$ cat src/rtl/rtc_alrm_sched.sv
// Multi-slot alarm scheduler: sole APB4 master of the RTC, brings it up after reset
// and keeps the ALRM register loaded with the earliest armed slot.
module rtc_alrm_sched #(
    parameter int          NUM_SLOT   = 4,
    parameter logic [31:0] BASE_ADDR  = 32'h0,
    parameter logic [31:0] PSCR_VAL   = 32'd2,
    parameter int          SETTLE_CYC = 4
) (
    input  logic                        clk_i,
    input  logic                        rst_n_i,
    output logic [31:0]                 paddr_o,
    output logic                        psel_o,
    output logic                        penable_o,
    output logic                        pwrite_o,
    output logic [31:0]                 pwdata_o,
    output logic [3:0]                  pstrb_o,
    output logic [2:0]                  pprot_o,
    input  logic [31:0]                 prdata_i,
    input  logic                        pready_i,
    input  logic                        pslverr_i,
    input  logic                        irq_i,
    input  logic                        req_valid_i,
    output logic                        req_ready_o,
    input  logic                        req_cancel_i,
    input  logic [$clog2(NUM_SLOT)-1:0] req_slot_i,
    input  logic [31:0]                 req_time_i,
    output logic                        fire_o,
    output logic [$clog2(NUM_SLOT)-1:0] fire_slot_o,
    output logic                        busy_o,
    output logic                        err_o
);

    // state     | meaning
    // INIT_CMF  | write CTRL=0x01 (clear compare match)
    // INIT_POLL | read SSTA until LWOFF
    // INIT_PSCR | write PSCR
    // INIT_EN   | write CTRL=0x10 (enable counter)
    // IDLE      | accept irq or arm/cancel request
    // PROG      | write CTRL=0x11, or go straight to WR_CTRL if nothing armed
    // SVC_CTRL  | write CTRL=0x11 (ALRMIE off)
    // RD_ISTA   | read ISTA (clears it)
    // RD_CNT    | read CNT into cnt_q
    // FIRE      | fire one expired slot per cycle
    // POLL      | read SSTA until LWOFF
    // WR_ALRM   | write ALRM = earliest slot time
    // SETTLE    | down-count SETTLE_CYC cycles
    // WR_CTRL   | write CTRL=0x14 (ie_q) or 0x10

    localparam int SW = $clog2(NUM_SLOT);

    localparam logic [31:0] OFF_CTRL = 32'h00;
    localparam logic [31:0] OFF_PSCR = 32'h04;
    localparam logic [31:0] OFF_CNT  = 32'h08;
    localparam logic [31:0] OFF_ALRM = 32'h0C;
    localparam logic [31:0] OFF_ISTA = 32'h10;
    localparam logic [31:0] OFF_SSTA = 32'h14;

    typedef enum logic [3:0] {
        S_INIT_CMF, S_INIT_POLL, S_INIT_PSCR, S_INIT_EN, S_IDLE, S_PROG, S_SVC_CTRL,
        S_RD_ISTA, S_RD_CNT, S_FIRE, S_POLL, S_WR_ALRM, S_SETTLE, S_WR_CTRL
    } state_t;

    state_t               state_q, state_d;
    logic                 psel_q, psel_d, penable_q, penable_d, pwrite_q, pwrite_d;
    logic [31:0]          paddr_q, paddr_d, pwdata_q, pwdata_d;
    logic                 ie_q, ie_d;
    logic [31:0]          cnt_q, cnt_d;
    logic [7:0]           settle_q, settle_d;
    logic                 fire_q, fire_d;
    logic [SW-1:0]        fire_slot_q, fire_slot_d;
    logic                 err_q, err_d;
    logic [NUM_SLOT-1:0]  valid_q, valid_d;
    logic [31:0]          slot_tm_q [NUM_SLOT];
    logic [31:0]          slot_tm_d [NUM_SLOT];

    logic                 any_valid, hit, done;
    logic [31:0]          earliest;
    logic [SW-1:0]        hit_idx;
    logic                 xfer_en, xfer_wr;
    logic [31:0]          xfer_off, xfer_data;

    assign done = psel_q & penable_q & pready_i;

    // earliest armed slot (ties -> lowest index) and lowest expired slot
    always_comb begin
        any_valid = 1'b0;
        earliest  = '0;
        hit       = 1'b0;
        hit_idx   = '0;
        for (int i = 0; i < NUM_SLOT; i++) begin
            if (valid_q[i] && (!any_valid || slot_tm_q[i] < earliest)) begin
                earliest = slot_tm_q[i];
            end
            if (valid_q[i]) begin
                any_valid = 1'b1;
            end
            if (valid_q[i] && !hit && slot_tm_q[i] <= cnt_q) begin
                hit     = 1'b1;
                hit_idx = SW'(i);
            end
        end
    end

    always_comb begin
        state_d     = state_q;
        psel_d      = psel_q;
        penable_d   = penable_q;
        pwrite_d    = pwrite_q;
        paddr_d     = paddr_q;
        pwdata_d    = pwdata_q;
        ie_d        = ie_q;
        cnt_d       = cnt_q;
        settle_d    = settle_q;
        fire_d      = 1'b0;
        fire_slot_d = fire_slot_q;
        err_d       = err_q | (done & pslverr_i);
        valid_d     = valid_q;
        slot_tm_d   = slot_tm_q;
        xfer_en     = 1'b0;
        xfer_wr     = 1'b1;
        xfer_off    = OFF_CTRL;
        xfer_data   = '0;

        case (state_q)
            S_INIT_CMF: begin
                xfer_en = 1'b1; xfer_data = 32'h01;
                if (done) state_d = S_INIT_POLL;
            end
            S_INIT_POLL: begin
                xfer_en = 1'b1; xfer_wr = 1'b0; xfer_off = OFF_SSTA;
                if (done && prdata_i[1]) state_d = S_INIT_PSCR;
            end
            S_INIT_PSCR: begin
                xfer_en = 1'b1; xfer_off = OFF_PSCR; xfer_data = PSCR_VAL;
                if (done) state_d = S_INIT_EN;
            end
            S_INIT_EN: begin
                xfer_en = 1'b1; xfer_data = 32'h10;
                if (done) state_d = S_IDLE;
            end
            S_IDLE: begin
                if (irq_i) begin
                    state_d = S_SVC_CTRL;
                end else if (req_valid_i) begin
                    for (int i = 0; i < NUM_SLOT; i++) begin
                        if (req_slot_i == SW'(i)) begin
                            valid_d[i] = ~req_cancel_i;
                            if (!req_cancel_i) slot_tm_d[i] = req_time_i;
                        end
                    end
                    state_d = S_PROG;
                end
            end
            S_PROG: begin
                if (!any_valid) begin
                    ie_d    = 1'b0;
                    state_d = S_WR_CTRL;
                end else begin
                    xfer_en = 1'b1; xfer_data = 32'h11;
                    if (done) state_d = S_POLL;
                end
            end
            S_SVC_CTRL: begin
                xfer_en = 1'b1; xfer_data = 32'h11;
                if (done) state_d = S_RD_ISTA;
            end
            S_RD_ISTA: begin
                xfer_en = 1'b1; xfer_wr = 1'b0; xfer_off = OFF_ISTA;
                if (done) state_d = S_RD_CNT;
            end
            S_RD_CNT: begin
                xfer_en = 1'b1; xfer_wr = 1'b0; xfer_off = OFF_CNT;
                if (done) begin
                    cnt_d   = prdata_i;
                    state_d = S_FIRE;
                end
            end
            S_FIRE: begin
                if (hit) begin
                    fire_d           = 1'b1;
                    fire_slot_d      = hit_idx;
                    valid_d[hit_idx] = 1'b0;
                end else if (any_valid) begin
                    state_d = S_POLL;
                end else begin
                    ie_d    = 1'b0;
                    state_d = S_WR_CTRL;
                end
            end
            S_POLL: begin
                xfer_en = 1'b1; xfer_wr = 1'b0; xfer_off = OFF_SSTA;
                if (done && prdata_i[1]) state_d = S_WR_ALRM;
            end
            S_WR_ALRM: begin
                xfer_en = 1'b1; xfer_off = OFF_ALRM; xfer_data = earliest;
                if (done) begin
                    settle_d = 8'(SETTLE_CYC - 1);
                    state_d  = S_SETTLE;
                end
            end
            S_SETTLE: begin
                if (settle_q == 8'd0) begin
                    ie_d    = 1'b1;
                    state_d = S_WR_CTRL;
                end else begin
                    settle_d = settle_q - 8'd1;
                end
            end
            S_WR_CTRL: begin
                xfer_en = 1'b1; xfer_data = ie_q ? 32'h14 : 32'h10;
                if (done) state_d = S_IDLE;
            end
            default: state_d = S_INIT_CMF;
        endcase

        // one transfer at a time: SETUP, ACCESS until pready, then one idle bus cycle
        if (xfer_en) begin
            if (!psel_q) begin
                psel_d    = 1'b1;
                penable_d = 1'b0;
                pwrite_d  = xfer_wr;
                paddr_d   = BASE_ADDR + xfer_off;
                pwdata_d  = xfer_wr ? xfer_data : 32'h0;
            end else if (!penable_q) begin
                penable_d = 1'b1;
            end else if (pready_i) begin
                psel_d    = 1'b0;
                penable_d = 1'b0;
            end
        end
    end

    always_ff @(posedge clk_i or negedge rst_n_i) begin
        if (!rst_n_i) begin
            state_q     <= S_INIT_CMF;
            psel_q      <= 1'b0;
            penable_q   <= 1'b0;
            pwrite_q    <= 1'b0;
            paddr_q     <= '0;
            pwdata_q    <= '0;
            ie_q        <= 1'b0;
            cnt_q       <= '0;
            settle_q    <= '0;
            fire_q      <= 1'b0;
            fire_slot_q <= '0;
            err_q       <= 1'b0;
            valid_q     <= '0;
            for (int i = 0; i < NUM_SLOT; i++) slot_tm_q[i] <= '0;
        end else begin
            state_q     <= state_d;
            psel_q      <= psel_d;
            penable_q   <= penable_d;
            pwrite_q    <= pwrite_d;
            paddr_q     <= paddr_d;
            pwdata_q    <= pwdata_d;
            ie_q        <= ie_d;
            cnt_q       <= cnt_d;
            settle_q    <= settle_d;
            fire_q      <= fire_d;
            fire_slot_q <= fire_slot_d;
            err_q       <= err_d;
            valid_q     <= valid_d;
            slot_tm_q   <= slot_tm_d;
        end
    end

    assign paddr_o     = paddr_q;
    assign psel_o      = psel_q;
    assign penable_o   = penable_q;
    assign pwrite_o    = pwrite_q;
    assign pwdata_o    = pwdata_q;
    assign pstrb_o     = 4'hF;
    assign pprot_o     = 3'b000;
    assign req_ready_o = (state_q == S_IDLE) & ~irq_i;
    assign busy_o      = (state_q != S_IDLE);
    assign fire_o      = fire_q;
    assign fire_slot_o = fire_slot_q;
    assign err_o       = err_q;

endmodule

$ cat config.mk
export PLATFORM = ihp-sg13g2
export DESIGN_NAME = rtc_alrm_sched
export DESIGN_NICKNAME = d
export VERILOG_FILES = /design/src/rtl/rtc_alrm_sched.sv
export SDC_FILE = /design/constraint.sdc
export NUM_CORES = 1
export LEC_CHECK = 0
export BUFFER_PORTS_ARGS = -buffer_cell sg13g2_buf_4
export CAP_MARGIN = 20
export CELL_PAD_IN_SITES_DETAIL_PLACEMENT = 1
export CELL_PAD_IN_SITES_GLOBAL_PLACEMENT = 1
export CORE_ASPECT_RATIO = 0.9
export CORE_MARGIN = 24
export CORE_UTILIZATION = 30
export DETAILED_ROUTE_END_ITERATION = 12
export GPL_ROUTABILITY_DRIVEN = 0
export GPL_TIMING_DRIVEN = 0
export PLACE_DENSITY = 0.57
export REMOVE_ABC_BUFFERS = 1
export SLEW_MARGIN = 20
export SYNTH_ARGS = -nofsm -noshare
export SYNTH_HDL_FRONTEND = slang
export SYNTH_SLANG_ARGS = --single-unit
$ cat constraint.sdc
create_clock -name clk_i -period 9.2 [get_ports clk_i]
set_clock_uncertainty 0.1 [all_clocks]
set_input_delay 1.84 -clock clk_i [delete_from_list [all_inputs] [get_ports clk_i]]
set_output_delay 1.84 -clock clk_i [all_outputs]
set_load 0.01 [all_outputs]
# After elaboration in Yosys (flattened, before gate mapping)
# Index checks and enable logic that the tools add are counted.
[totals] reg_bits=248 wordCells=186 out_inout_bits=80 in_bits=73
[op_classes] eq_ne=38 add_sub_neg=1 bitwise_logic=10 order_cmp=9 reduce_logical=45 n_mux=63
[op_table] op="$pmux 32 s7" n=1
[op_table] op="$mux 32" n=5
[op_table] op="$le 32x32->1" n=4
[op_table] op="$lt 32x32->1" n=3
[op_table] op="$mux 4" n=18
[op_table] op="$pmux 4 s13" n=1
[op_table] op="$reduce_and 5->1" n=8
[op_table] op="$ne 2x2->1 const B" n=18
[op_table] op="$mux 1" n=25
[op_table] op="$pmux 5 s5" n=1
[op_table] op="$eq 4x4->1 const B" n=6
[op_table] op="$eq 4x3->1 const B" n=4
[op_table] op="$mux 8" n=2
[op_table] op="$pmux 8 s2" n=1
[op_table] op="$reduce_and 13->1" n=1
[op_table] op="$logic_and 1x1->1" n=12
[op_table] op="$reduce_or 10->1" n=1
[op_table] op="$eq 4x2->1 const B" n=2
[op_table] op="$logic_not 8->1" n=1
[op_table] op="$pmux 4 s2" n=1
[op_table] op="$sub 8x1->8 const B" n=1
[op_table] op="$logic_not 1->1" n=6
[op_table] op="$mux 3" n=2
[op_table] op="$ne 3x3->1 const B" n=2
[op_table] op="other kinds (26)" n=40

# Logic depth before layout (Yosys ltp)
# Gate-level depths: netlist of the first run.
[logic_depth] depth_word=23 depth_mapped=35 mapped_depth_nobuf=23

# Least setup slack after synthesis of the first run
# OpenSTA, ideal clock, no wires.
[synth_path] path_kind="in2out" start="in irq_i" end="out req_ready_o" path_stages=2 t_arrival_ps=2106 path_buffers=1 setup_slack_ps=5154 t_required_ps=7260 cell_sequence="buf_1 nor2_1"
[synth_via] elab_chain_cells=2
[synth_rtl] element="from (decl)" line="21" source="input logic irq_i,"
[synth_rtl] element="$not 1->1 (no source line)"
[synth_rtl] element="$and 1x1->1" line="274" source="assign req_ready_o = (state_q == S_IDLE) & ~irq_i;"
[synth_rtl] element="to (decl)" line="23" source="output logic req_ready_o,"
# No other way between the ends.

# Worst setup path in the final report of the first run
[layout_path] start="reg valid_q[0]" end="reg pwdata_q[26], in the netlist pwdata_o[26]"
[layout_via] elab_chain_cells=15 elab_cells_between_ends=25 cone_classes="order compare (3); mux (12); reduce/logical (10)"
[layout_rtl] element="from (decl)" line="72" source="logic [NUM_SLOT-1:0] valid_q, valid_d;"
[layout_rtl] element="from (signal assigned)" line="262" source="valid_q <= valid_d;"
[layout_rtl] element="$mux 32 or $mux 1 (tied branches)" line="91, 94"
[layout_rtl] element="$lt 32x32->1 or $logic_not 1->1 (tied branches)" line="91" source="if (valid_q[i] && (!any_valid || slot_tm_q[i] < earliest)) begin"
[layout_rtl] element="$logic_or 1x1->1" line="91"
[layout_rtl] element="$logic_and 1x1->1" line="91"
[layout_rtl] element="$mux 32" line="91"
[layout_rtl] element="$lt 32x32->1" line="91"
[layout_rtl] element="$logic_or 1x1->1" line="91"
[layout_rtl] element="$logic_and 1x1->1" line="91"
[layout_rtl] element="$mux 32" line="91"
[layout_rtl] element="$lt 32x32->1" line="91"
[layout_rtl] element="$logic_or 1x1->1" line="91"
[layout_rtl] element="$logic_and 1x1->1" line="91"
[layout_rtl] element="$mux 32" line="91"
[layout_rtl] element="$pmux 32 s7" line="124" source="case (state_q)"
[layout_rtl] element="$mux 32" line="223" source="pwdata_d = xfer_wr ? xfer_data : 32'h0;"
[layout_rtl] element="to (signal assigned)" line="255" source="pwdata_q <= pwdata_d;"
[layout_rtl] element="to (decl)" line="65" source="logic [31:0] paddr_q, paddr_d, pwdata_q, pwdata_d;"
# Parallel ways exist; a longest one is shown, timed or not.
# A chain may end at the register's enable or synchronous reset.

==> results.md, run 1 <==
- Dpl cells: 2332
- Syn Inst Count: 2300
- CP arrival: 8.42 ns
- All-Layer GR Usage: 0.08826
- Ant. Diodes: 0
- F_max: roughly 120 MHz
- Most used cell, CP: buf_1
- Worst min-delay path class: flop to flop
- Final Util: 0.3229
- Worst-path fanout max: 8
- Total power: approximately 4.5 mW
- Antenna violations before repair: 0
- Clock Latency Late Sink: ~0.27 ns
- First-pass GRT wire length: around 140000 um
- Routed WL per cell: around 41 um
- Drt first-iter violations: about 900
- CTS H-tree depth: 2
- RR Endpoint: pwdata_o[26]
- Clock power share: 0.190
- Beginning of the critical path: valid_q[0]
- Die width: about 390 um
- Startpoint types: flop
- Worst Setup End Kind: flop
- P_leak: 4308 nW
- Synthesized area per cell: roughly 14 um2
- CTS Buf Count: 33
- Finished Layout Cells: between 2k and 2.5k
- Synth unique cells: 40
- Top-count cell post-synth: o21ai_1
- Drt drc: 0
- Top cells by area, synth: dfrbpq_1, o21ai_1, mux2_1, buf_1, nand2_1
- Top FF cell, synth: dfrbpq_1
- Cell taking the most area after synthesis: dfrbpq_1
- Post-CTS Repair Setup Buffers: 0
- Max stage delay on crit path: roughly 0.4 ns
- First-pass iteration count of the detailed router: 5
- CTS Buffer Depth: 3
- R2R depth: 38
- Max VDD drop: 1763 uV
- Tightest Pin Transition: 0.5319 ns
- Die ar.: ~140000 um2
- Vias per cell: approximately 6.9
- Commonest cells post-synth: o21ai_1, buf_1, nand2_1
- Psw: roughly 1.7 mW
- Min Clock Period, post-route: 8.374 ns
- Hpwl dp: between 70000 and 80000 um
- R2R setup slack: between 0.8 and 0.9 ns
- Layout Area Growth over Synthesis: 6.069%
- Share of cells above drive strength 1: 0.07016
- Logic pwr share: 0.406
- Placed Area: 31690 um2
- Cts hold-fix bufs: 0
- CTS tree: built
- Num tapcells: 0
- Post-CTS sizing: 0
- Vias in the first global route: between 15k and 20k
- Final wirelength: 96000 um
- CP Class: flop to flop
- Buffers on Ports: about 120
- Maxcap violations: 0
- Final setup viols: 0
- Placeable Area: ~100000 um2
- Final net count: between 2k and 2.5k
- Hold wc startpoint: settle_q[6]
- Slowest CP cell: nand4_1
- Io pins: between 150 and 200
- Largest net degree at the start of global routing: 9
- Internal power: roughly 2.8 mW
- Post-DRT Antenna Nets: 0
- Max Slew Vio Count: 0
- Placement Rows: 80
- Critical Path Sink: pwdata_o[26]
- Reg2reg start: valid_q[0]
- CTS Root Cell: buf_16
- Unrepaired setup endpoints after global routing: false
- Post-synthesis sequential area ratio: 0.3424
- Max-fanout violation count: 0
- Hold WS: ~0.18 ns
- # clock sinks: 219
- Final instance area: 33230 um2
- Sequential power share: 0.404
- Hold Vio Cnt, Final: 0
- Ys Warns: 1
- Critical Path RT: 9.24 ns
- CTS clock-pin slew for the worst setup and hold paths: ~0.030 ns
- #FFs+latches synth: about 220
- Status: finished clean
- Post-Syn Area: 31330 um2
- Tcrit/Tclk final: 0.9102
- Net Sw Frac: 0.3668
- Initial Util: 0.3045
- Pwr per Cell Area: between 100 and 150 nW/um2
- Yosys top cell area share: 0.3424
- Global route total overflow: 0
- Rel. slew slack: 0.7879
- Via Count: ~16k
- Die height: about 350 um
==> flip-flops by register name, indices dropped and copies added (netlist names), 2 cells and up <==
register     flops
slot_tm_q      128
cnt_q           32
pwdata_o        32
settle_q         8
state_q          4
valid_q          4
paddr_o          3
fire_slot_o      2
==> cell usage in the layout, fill, tap and decap left out, types with 2 or more instances in the layout <==
cell / count
nor2_1: 119
inv_2: 2
a21o_1: 27
nand3_1: 93
or2_1: 23
xnor2_1: 77
a221oi_1: 39
buf_16: 34
nor4_2: 4
mux2_1: 148
o21ai_1: 297
a22oi_1: 79
a21oi_1: 98
or3_1: 8
nand3b_1: 7
nand2_1: 237
tiehi: 4
or4_1: 5
nor2b_1: 72
tielo: 32
nand4_1: 38
nand2b_1: 82
mux2_2: 3
nor3_1: 39
nor4_1: 25
buf_1: 201
xor2_1: 34
and2_1: 20
inv_1: 156
and3_1: 10
and4_1: 11
a21oi_2: 3
buf_4: 116
dfrbpq_1: 219
==> per-layer routing <==
| layer | track usage | up-vias | routed length [um] |
|---|---|---|---|
| Metal1 | - | 7977 | - |
| Metal4 | 0.002778 | 8 | 3224 |
| Metal5 | 0 | - | 35 |
| Metal3 | 0.1495 | 394 | 44710 |
| Metal2 | 0.2057 | 7864 | 48030 |
==> power by group through the flow <==
| stage | sequential [mW] | clock [mW] | combinational, mW |
|---|---|---|---|
| after floorplan | 1.81 | 0 | 1.13 |
| after global placement | 1.93 | 0 | 1.64 |
| after detailed placement | 1.83 | 0 | 1.81 |
| after CTS | 1.82 | 0.854 | 1.82 |
| after global routing | 1.85 | 0.892 | 2.01 |
| final | 1.82 | 0.855 | 1.83 |
==> kinds of logic (layout without fill, tap and decap cells) <==
kind of cell,count (synthesis),count (layout),share of synthesized area
AO/OA/AOI/OAI,543,543,0.1721
XOR/XNOR,111,111,0.05143
AND/OR/NAND/NOR,796,796,0.2213
multiplexers,151,151,0.08762
flip-flops,219,219,0.3424
buffers and inverters,478,510,0.1246
other,2,36,0.0004633
==> worst max-delay path, delay by kind of cell (launching register included) <==
| family | cells | cell delay, ns |
|---|---|---|
| AND/OR/NAND/NOR | 9 | 1.89 |
| multiplexers | 1 | 0.27 |
| flip-flops | 1 | 0.17 |
| XOR/XNOR | 1 | 0.12 |
| buffers and inverters | 17 | 3.95 |
| AO/OA/AOI/OAI | 10 | 1.73 |
==> through the flow <==
step	setup slack (ns)	TNS (ns)
floorplan	2.000	0
global placement	-2.957	-91.63
detailed placement	0.9186	0
CTS	0.8897	0
global route	0.2143	0
finish	0.8263	0
==> worst min path at each step <==
stage | endpoint | slack [ns] | cells after the start
2_1_floorplan | settle_q[4] | 0.16 | 2
3_3_place_gp | err_o | 0.18 | 1
3_5_place_dp | settle_q[4] | 0.18 | 2
4_1_cts | settle_q[6] | 0.19 | 2
5_1_grt | err_o | 0.19 | 1
6_report | settle_q[6] | 0.18 | 2
==> layout make-up <==
type	instances	area (um2)
fill	7533	69680
multi-input combinational	1601	16690
sequential	219	10730
timing repair buffer	317	3143
clock buffer	34	1542
inverter	159	874.5
tie	36	261.3
Note: power is estimated with default switching activity, not from simulation.
==> inputs of run 2 (changes only) <==
--- a/config.mk
+++ b/config.mk
@@ -9,14 +9,13 @@
 export CAP_MARGIN = 20
 export CELL_PAD_IN_SITES_DETAIL_PLACEMENT = 1
 export CELL_PAD_IN_SITES_GLOBAL_PLACEMENT = 1
-export CORE_ASPECT_RATIO = 0.9
 export CORE_MARGIN = 24
 export CORE_UTILIZATION = 30
+export CTS_CLUSTER_DIAMETER = 60
 export DETAILED_ROUTE_END_ITERATION = 12
 export GPL_ROUTABILITY_DRIVEN = 0
 export GPL_TIMING_DRIVEN = 0
 export PLACE_DENSITY = 0.57
-export REMOVE_ABC_BUFFERS = 1
 export SLEW_MARGIN = 20
 export SYNTH_ARGS = -nofsm -noshare
 export SYNTH_HDL_FRONTEND = slang
==> run 2 against run 1 <==
Clock-buffer cell count grew 36; non-clock buffer count grew 268; wire length grew 17%; first-iteration DRC count grew 13%; sequential power shrank 9%.
==> results.md, run 2 (synthesis results as in run 1) <==
- Status: finished clean
- Beginning of the critical path: valid_q[0]
- Die ar.: 137800 um2
- Io pins: between 150 and 200
- Max-fanout violation count: 0
- Critical Path RT: around 9.3 ns
- Max FFs per register: about 130
- CTS Buffer Depth: 3
- R2R depth: 42
- Setup TNS: 0 ns
- F_max: ~120 MHz
- Max VDD drop: approximately 2000 uV
- Hold wc startpoint: settle_q[4]
- Post-DRT Antenna Nets: 0
- CTS Buf Count: 53
- Multi-input gate area: around 17000 um2
- Largest net degree at the start of global routing: 9
- Startpoint types: flop
- Drt drc: 0
- Layout Area Growth over Synthesis: 19.98%
- Pwr per Cell Area: 145.3 nW/um2
- CTS H-tree depth: 3
- Worst hold endpoint: settle_q[4]
- Placement Rows: 84
- CTS clock-pin slew for the worst setup and hold paths: 0.02 ns
- First-pass GRT wire length: about 160000 um
- Most used cell, CP: buf_1
- CP arrival: roughly 8.6 ns
- Ant. Diodes: 0
- Num tapcells: 0
- Final instance area: 37590 um2
- Tcrit/Tclk final: 0.9327
- Final setup viols: 0
- CTS tree: built
- Global route total overflow: 0
- CP Class: flop to flop
- Max Slew Vio Count: 0
- Rel. slew slack: 0.7627
- Antenna violations before repair: 0
- Initial Util: 0.3055
- Drt first-iter violations: ~1k
- Finished Layout Cells: around 2.7k
- Hold Vio Cnt, Final: 0
- Clock Latency Late Sink: between 0.2 and 0.3 ns
- Reg with most FFs: slot_tm_q
- Worst min-delay path class: flop to flop
- Die width: 371.2 um
- Dpl cells: 2600
- R2R setup slack: between 0.6 and 0.7 ns
- Vias in the first global route: 17.97k
- Unrepaired setup endpoints after global routing: false
- Maxcap violations: 0
- Commonest non-fill, non-tap cell in the layout: buf_1
- Slowest CP cell: buf_1
- Via Count: ~18k
- # clock sinks: approximately 220
- Worst Setup End Kind: flop
- RR Endpoint: pwdata_o[10]
- Reg2reg start: valid_q[0]
- Die height: 371.2 um
- Worst Hold Depth: 2
- Fillers: 7427
- Final wirelength: 112600 um
- Final net count: 2728
- Placeable Area: about 100000 um2
- CTS Root Cell: buf_16
- Vias per cell: between 6 and 7
- Most frequent cells in the layout: buf_1, o21ai_1, nand2_1
- Buffers on Ports: about 110
- Share of cells above drive strength 1: 0.1097
- Placed Area: about 34000 um2
- All-Layer GR Usage: 0.1048
- Routed WL per cell: between 40 and 50 um
- Tightest Pin Transition: between 0.5 and 0.6 ns
- Storage cell area: between 10000 and 15000 um2
- Hpwl dp: 92110 um
- Max stage delay on crit path: about 0.36 ns
- First-pass iteration count of the detailed router: 5
- Worst-path fanout max: 8
- P_leak: just over 4000 nW
- Min Clock Period, post-route: about 8.6 ns
[run 2: layout make-up]
| type | instances | area share |
|---|---|---|
| multi-input combinational | 1601 | 0.4438 |
| sequential | 219 | 0.2854 |
| clock buffer | 70 | 0.08272 |
| buffer | 319 | 0.08060 |
| timing repair buffer | 266 | 0.07341 |
| inverter | 159 | 0.02326 |
| tie | 36 | 0.006950 |
| clock inverter | 18 | 0.003861 |
[run 2: how the worst max path moves through the flow]
stage	end	slack [ns]	depth (start not counted)
3_3_place_gp	pwdata_o[8]	3.77	33
3_5_place_dp	pwdata_o[10]	0.43	42
4_1_cts	pwdata_o[10]	0.40	42
5_1_grt	pwdata_o[10]	0.07	42
6_report	pwdata_o[10]	0.62	42
2_1_floorplan	req_ready_o	5.15	2
[run 2: critical path, delay by kind of cell (launching register included)]
kind | cells | cell delay (ns)
multiplexers | 1 | 0.31
AND/OR/NAND/NOR | 6 | 0.95
flip-flops | 1 | 0.22
buffers and inverters | 24 | 5.10
AO/OA/AOI/OAI | 10 | 1.60
XOR/XNOR | 1 | 0.11
[run 2: what timing repair did]
| item | CTS | global route |
|---|---|---|
| setup endpoints to repair | 0 | 19 |
| setup buffers | 0 | 0 |
| endpoints found under the hold margin | 0 | 0 |
| hold buffers | 0 | 0 |
| resized for setup | 0 | 1 |
[run 2: where the power goes]
part	total, mW	internal [mW]	switching, mW
logic	2.28	0.876	1.40
registers	1.65	1.60	0.0542
clock network	1.54	1.09	0.441
total	5.46	3.56	1.89
[run 2: per-stage QoR]
step | hold WS (ns) | util | power (mW) | setup WS, ns
floorplan | 0.1604 | - | 3.133 | 5.154
global placement | 0.1718 | 0.3240 | 3.780 | 3.765
detailed placement | 0.1793 | 0.3348 | 3.899 | 0.4319
CTS | 0.1853 | 0.3665 | 5.436 | 0.3953
global route | 0.1981 | 0.3665 | 5.716 | 0.06623
finish | 0.1808 | 0.3665 | 5.463 | 0.6190
[run 2: layer usage]
metal | part of all wire | vias up | track usage | routed length [um]
Metal1 | - | 8630 | - | -
Metal2 | 0.47 | 8541 | 0.2364 | 53140
Metal3 | 0.49 | 464 | 0.1831 | 54860
Metal4 | 0.041 | 8 | 0.004864 | 4561
Metal5 | 0.00038 | - | 0 | 43
==> inputs of run 3 (changes only) <==
--- a/config.mk
+++ b/config.mk
@@ -14,7 +14,6 @@
 export CTS_CLUSTER_DIAMETER = 60
 export DETAILED_ROUTE_END_ITERATION = 12
 export GPL_ROUTABILITY_DRIVEN = 0
-export GPL_TIMING_DRIVEN = 0
 export PLACE_DENSITY = 0.57
 export SLEW_MARGIN = 20
 export SYNTH_ARGS = -nofsm -noshare
==> run 3 against run 2 <==
Core utilization fell by 3.2 points; non-clock buffer count decreased by 292; combinational power decreased by 23%; sequential power grew 13%; largest power group is now registers.
==> results.md, run 3 (synthesis results as in run 1) <==
- Die width: 371.2 um
- Setup TNS: 0 ns
- Max Slew Vio Count: 0
- Final wirelength: 92930 um
- R2R setup slack: about 2.2 ns
- CTS tree: built
- Ant. Diodes: 0
- First-pass iteration count of the detailed router: 5
- CTS Buffer Depth: 3
- Rel. slew slack: 0.7169
- Hold WS: 0.1798 ns
- Most frequent cells in the layout: o21ai_1, nand2_1, dfrbpq_1
- CTS Root Cell: buf_16
- Global route total overflow: 0
- Layout Area Growth over Synthesis: 9.381%
- Via Count: between 15k and 20k
- CTS Buf Count: 49
- Maxcap violations: 0
- Vias in the first global route: around 17k
- Tcrit/Tclk final: 0.7565
- Max VDD drop: ~2600 uV
- Antenna violations before repair: 0
- All-Layer GR Usage: 0.08673
- Status: finished clean
- Final setup viols: 0
- Drt first-iter violations: 870
- CTS clock-pin slew for the worst setup and hold paths: roughly 0.020 ns
- CP Class: flop to flop
- Worst-path fanout max: 8
- Startpoint types: flop
- Worst min-delay path class: flop to flop
- Hpwl dp: roughly 77000 um
- F_max: 143.7 MHz
- Vias per cell: between 6 and 7
- Num tapcells: 0
- Buffers on Ports: about 120
- Max stage delay on crit path: about 0.4 ns
- Die height: 371.2 um
- Pwr per Cell Area: approximately 140 nW/um2
- # clock sinks: about 220
- First-pass GRT wire length: 135800 um
- Critical Path RT: a little over 9 ns
- Post-CTS sizing: 0
- Reg with most FFs: slot_tm_q
- Total power: between 4 and 5 mW
- Worst Hold Depth: 2
- Routed WL per cell: slightly below 40 um
- Largest net degree at the start of global routing: 9
- CP arrival: 7.01 ns
- Io pins: approximately 150
- Drt drc: 0
- Max-fanout violation count: 0
- Dpl cells: 2308
- Max FFs per register: between 100 and 150
- Die ar.: between 100000 and 150000 um2
- Finished Layout Cells: 2383
- Post-DRT Antenna Nets: 0
- Min Clock Period, post-route: about 7 ns
- CTS H-tree depth: 3
- Unrepaired setup endpoints after global routing: false
- Hold Vio Cnt, Final: 0
- Slowest CP cell: o21ai_1
- Cts hold-fix bufs: 0
- Most used cell, CP: buf_1
- Share of cells above drive strength 1: 0.08519
- Initial Util: 0.3055
- Commonest non-fill, non-tap cell in the layout: o21ai_1
- P_leak: about 4200 nW
- Worst Setup End Kind: flop
- Tightest Pin Transition: 0.7100 ns
- Post-CTS Repair Setup Buffers: 0
- R2R depth: 35
- Placement Rows: 84
- Placeable Area: 102600 um2
- Clock Latency Late Sink: roughly 0.28 ns
- Final net count: about 2.4k
## run 3: cell types whose count changed in the layout (fill, tap and decap cells not counted)
cell    delta
buf_1    -211
buf_16    -17
buf_2     -38
buf_4     -22
buf_8     -14
inv_1      -2
inv_2      +1
inv_4      -2
## run 3: metal layers
metal   wire length [um]  vias up  GRT usage
Metal5               153        -  0.0003957
Metal4              2511        9   0.001040
Metal3             45010      372     0.1521
Metal2             45250     7896     0.1972
Metal1                 -     8004          -
## run 3: layout make-up
type                       count  area [um2]
timing repair buffer         293        2968
sequential                   219       10730
clock buffer                  60        2635
multi-input combinational   1601       16690
tie                           36       261.3
clock inverter                15       119.8
inverter                     159       874.5
fill                        7456       68300
## run 3: critical path, delay by kind of cell (launching register included)
family | cells | cell delay, ns
compound gates | 11 | 2.01
buf+inv | 13 | 2.90
mux | 2 | 0.37
flops | 1 | 0.20
simple gates | 7 | 1.03
xor+xnor | 2 | 0.22
## run 3: final timing paths
path,from,end
hold / removal,settle_q[6],settle_q[6]
setup / recovery,valid_q[0],pwdata_o[19]
hold reg to reg,settle_q[6],settle_q[6]
setup reg to reg,valid_q[0],pwdata_o[19]
max in group asynchronous,rst_n_i,slot_tm_q[122]
min in group asynchronous,rst_n_i,cnt_q[3]
## run 3: stage by stage
stage	util	cell area (um2)	setup WS, ns
after floorplan	-	31580	5.154
after global placement	0.3073	31520	2.694
after detailed placement	0.3073	31520	2.386
after CTS	0.3341	34270	2.377
after global routing	0.3341	34270	1.666
final	0.3341	34270	2.240
## run 3: where the power goes
group	switching (mW)	internal [mW]	total (mW)
Combinational	1.05	0.699	1.75
Clock	0.392	0.925	1.32
Sequential	0.263	1.60	1.86
Total	1.71	3.22	4.94
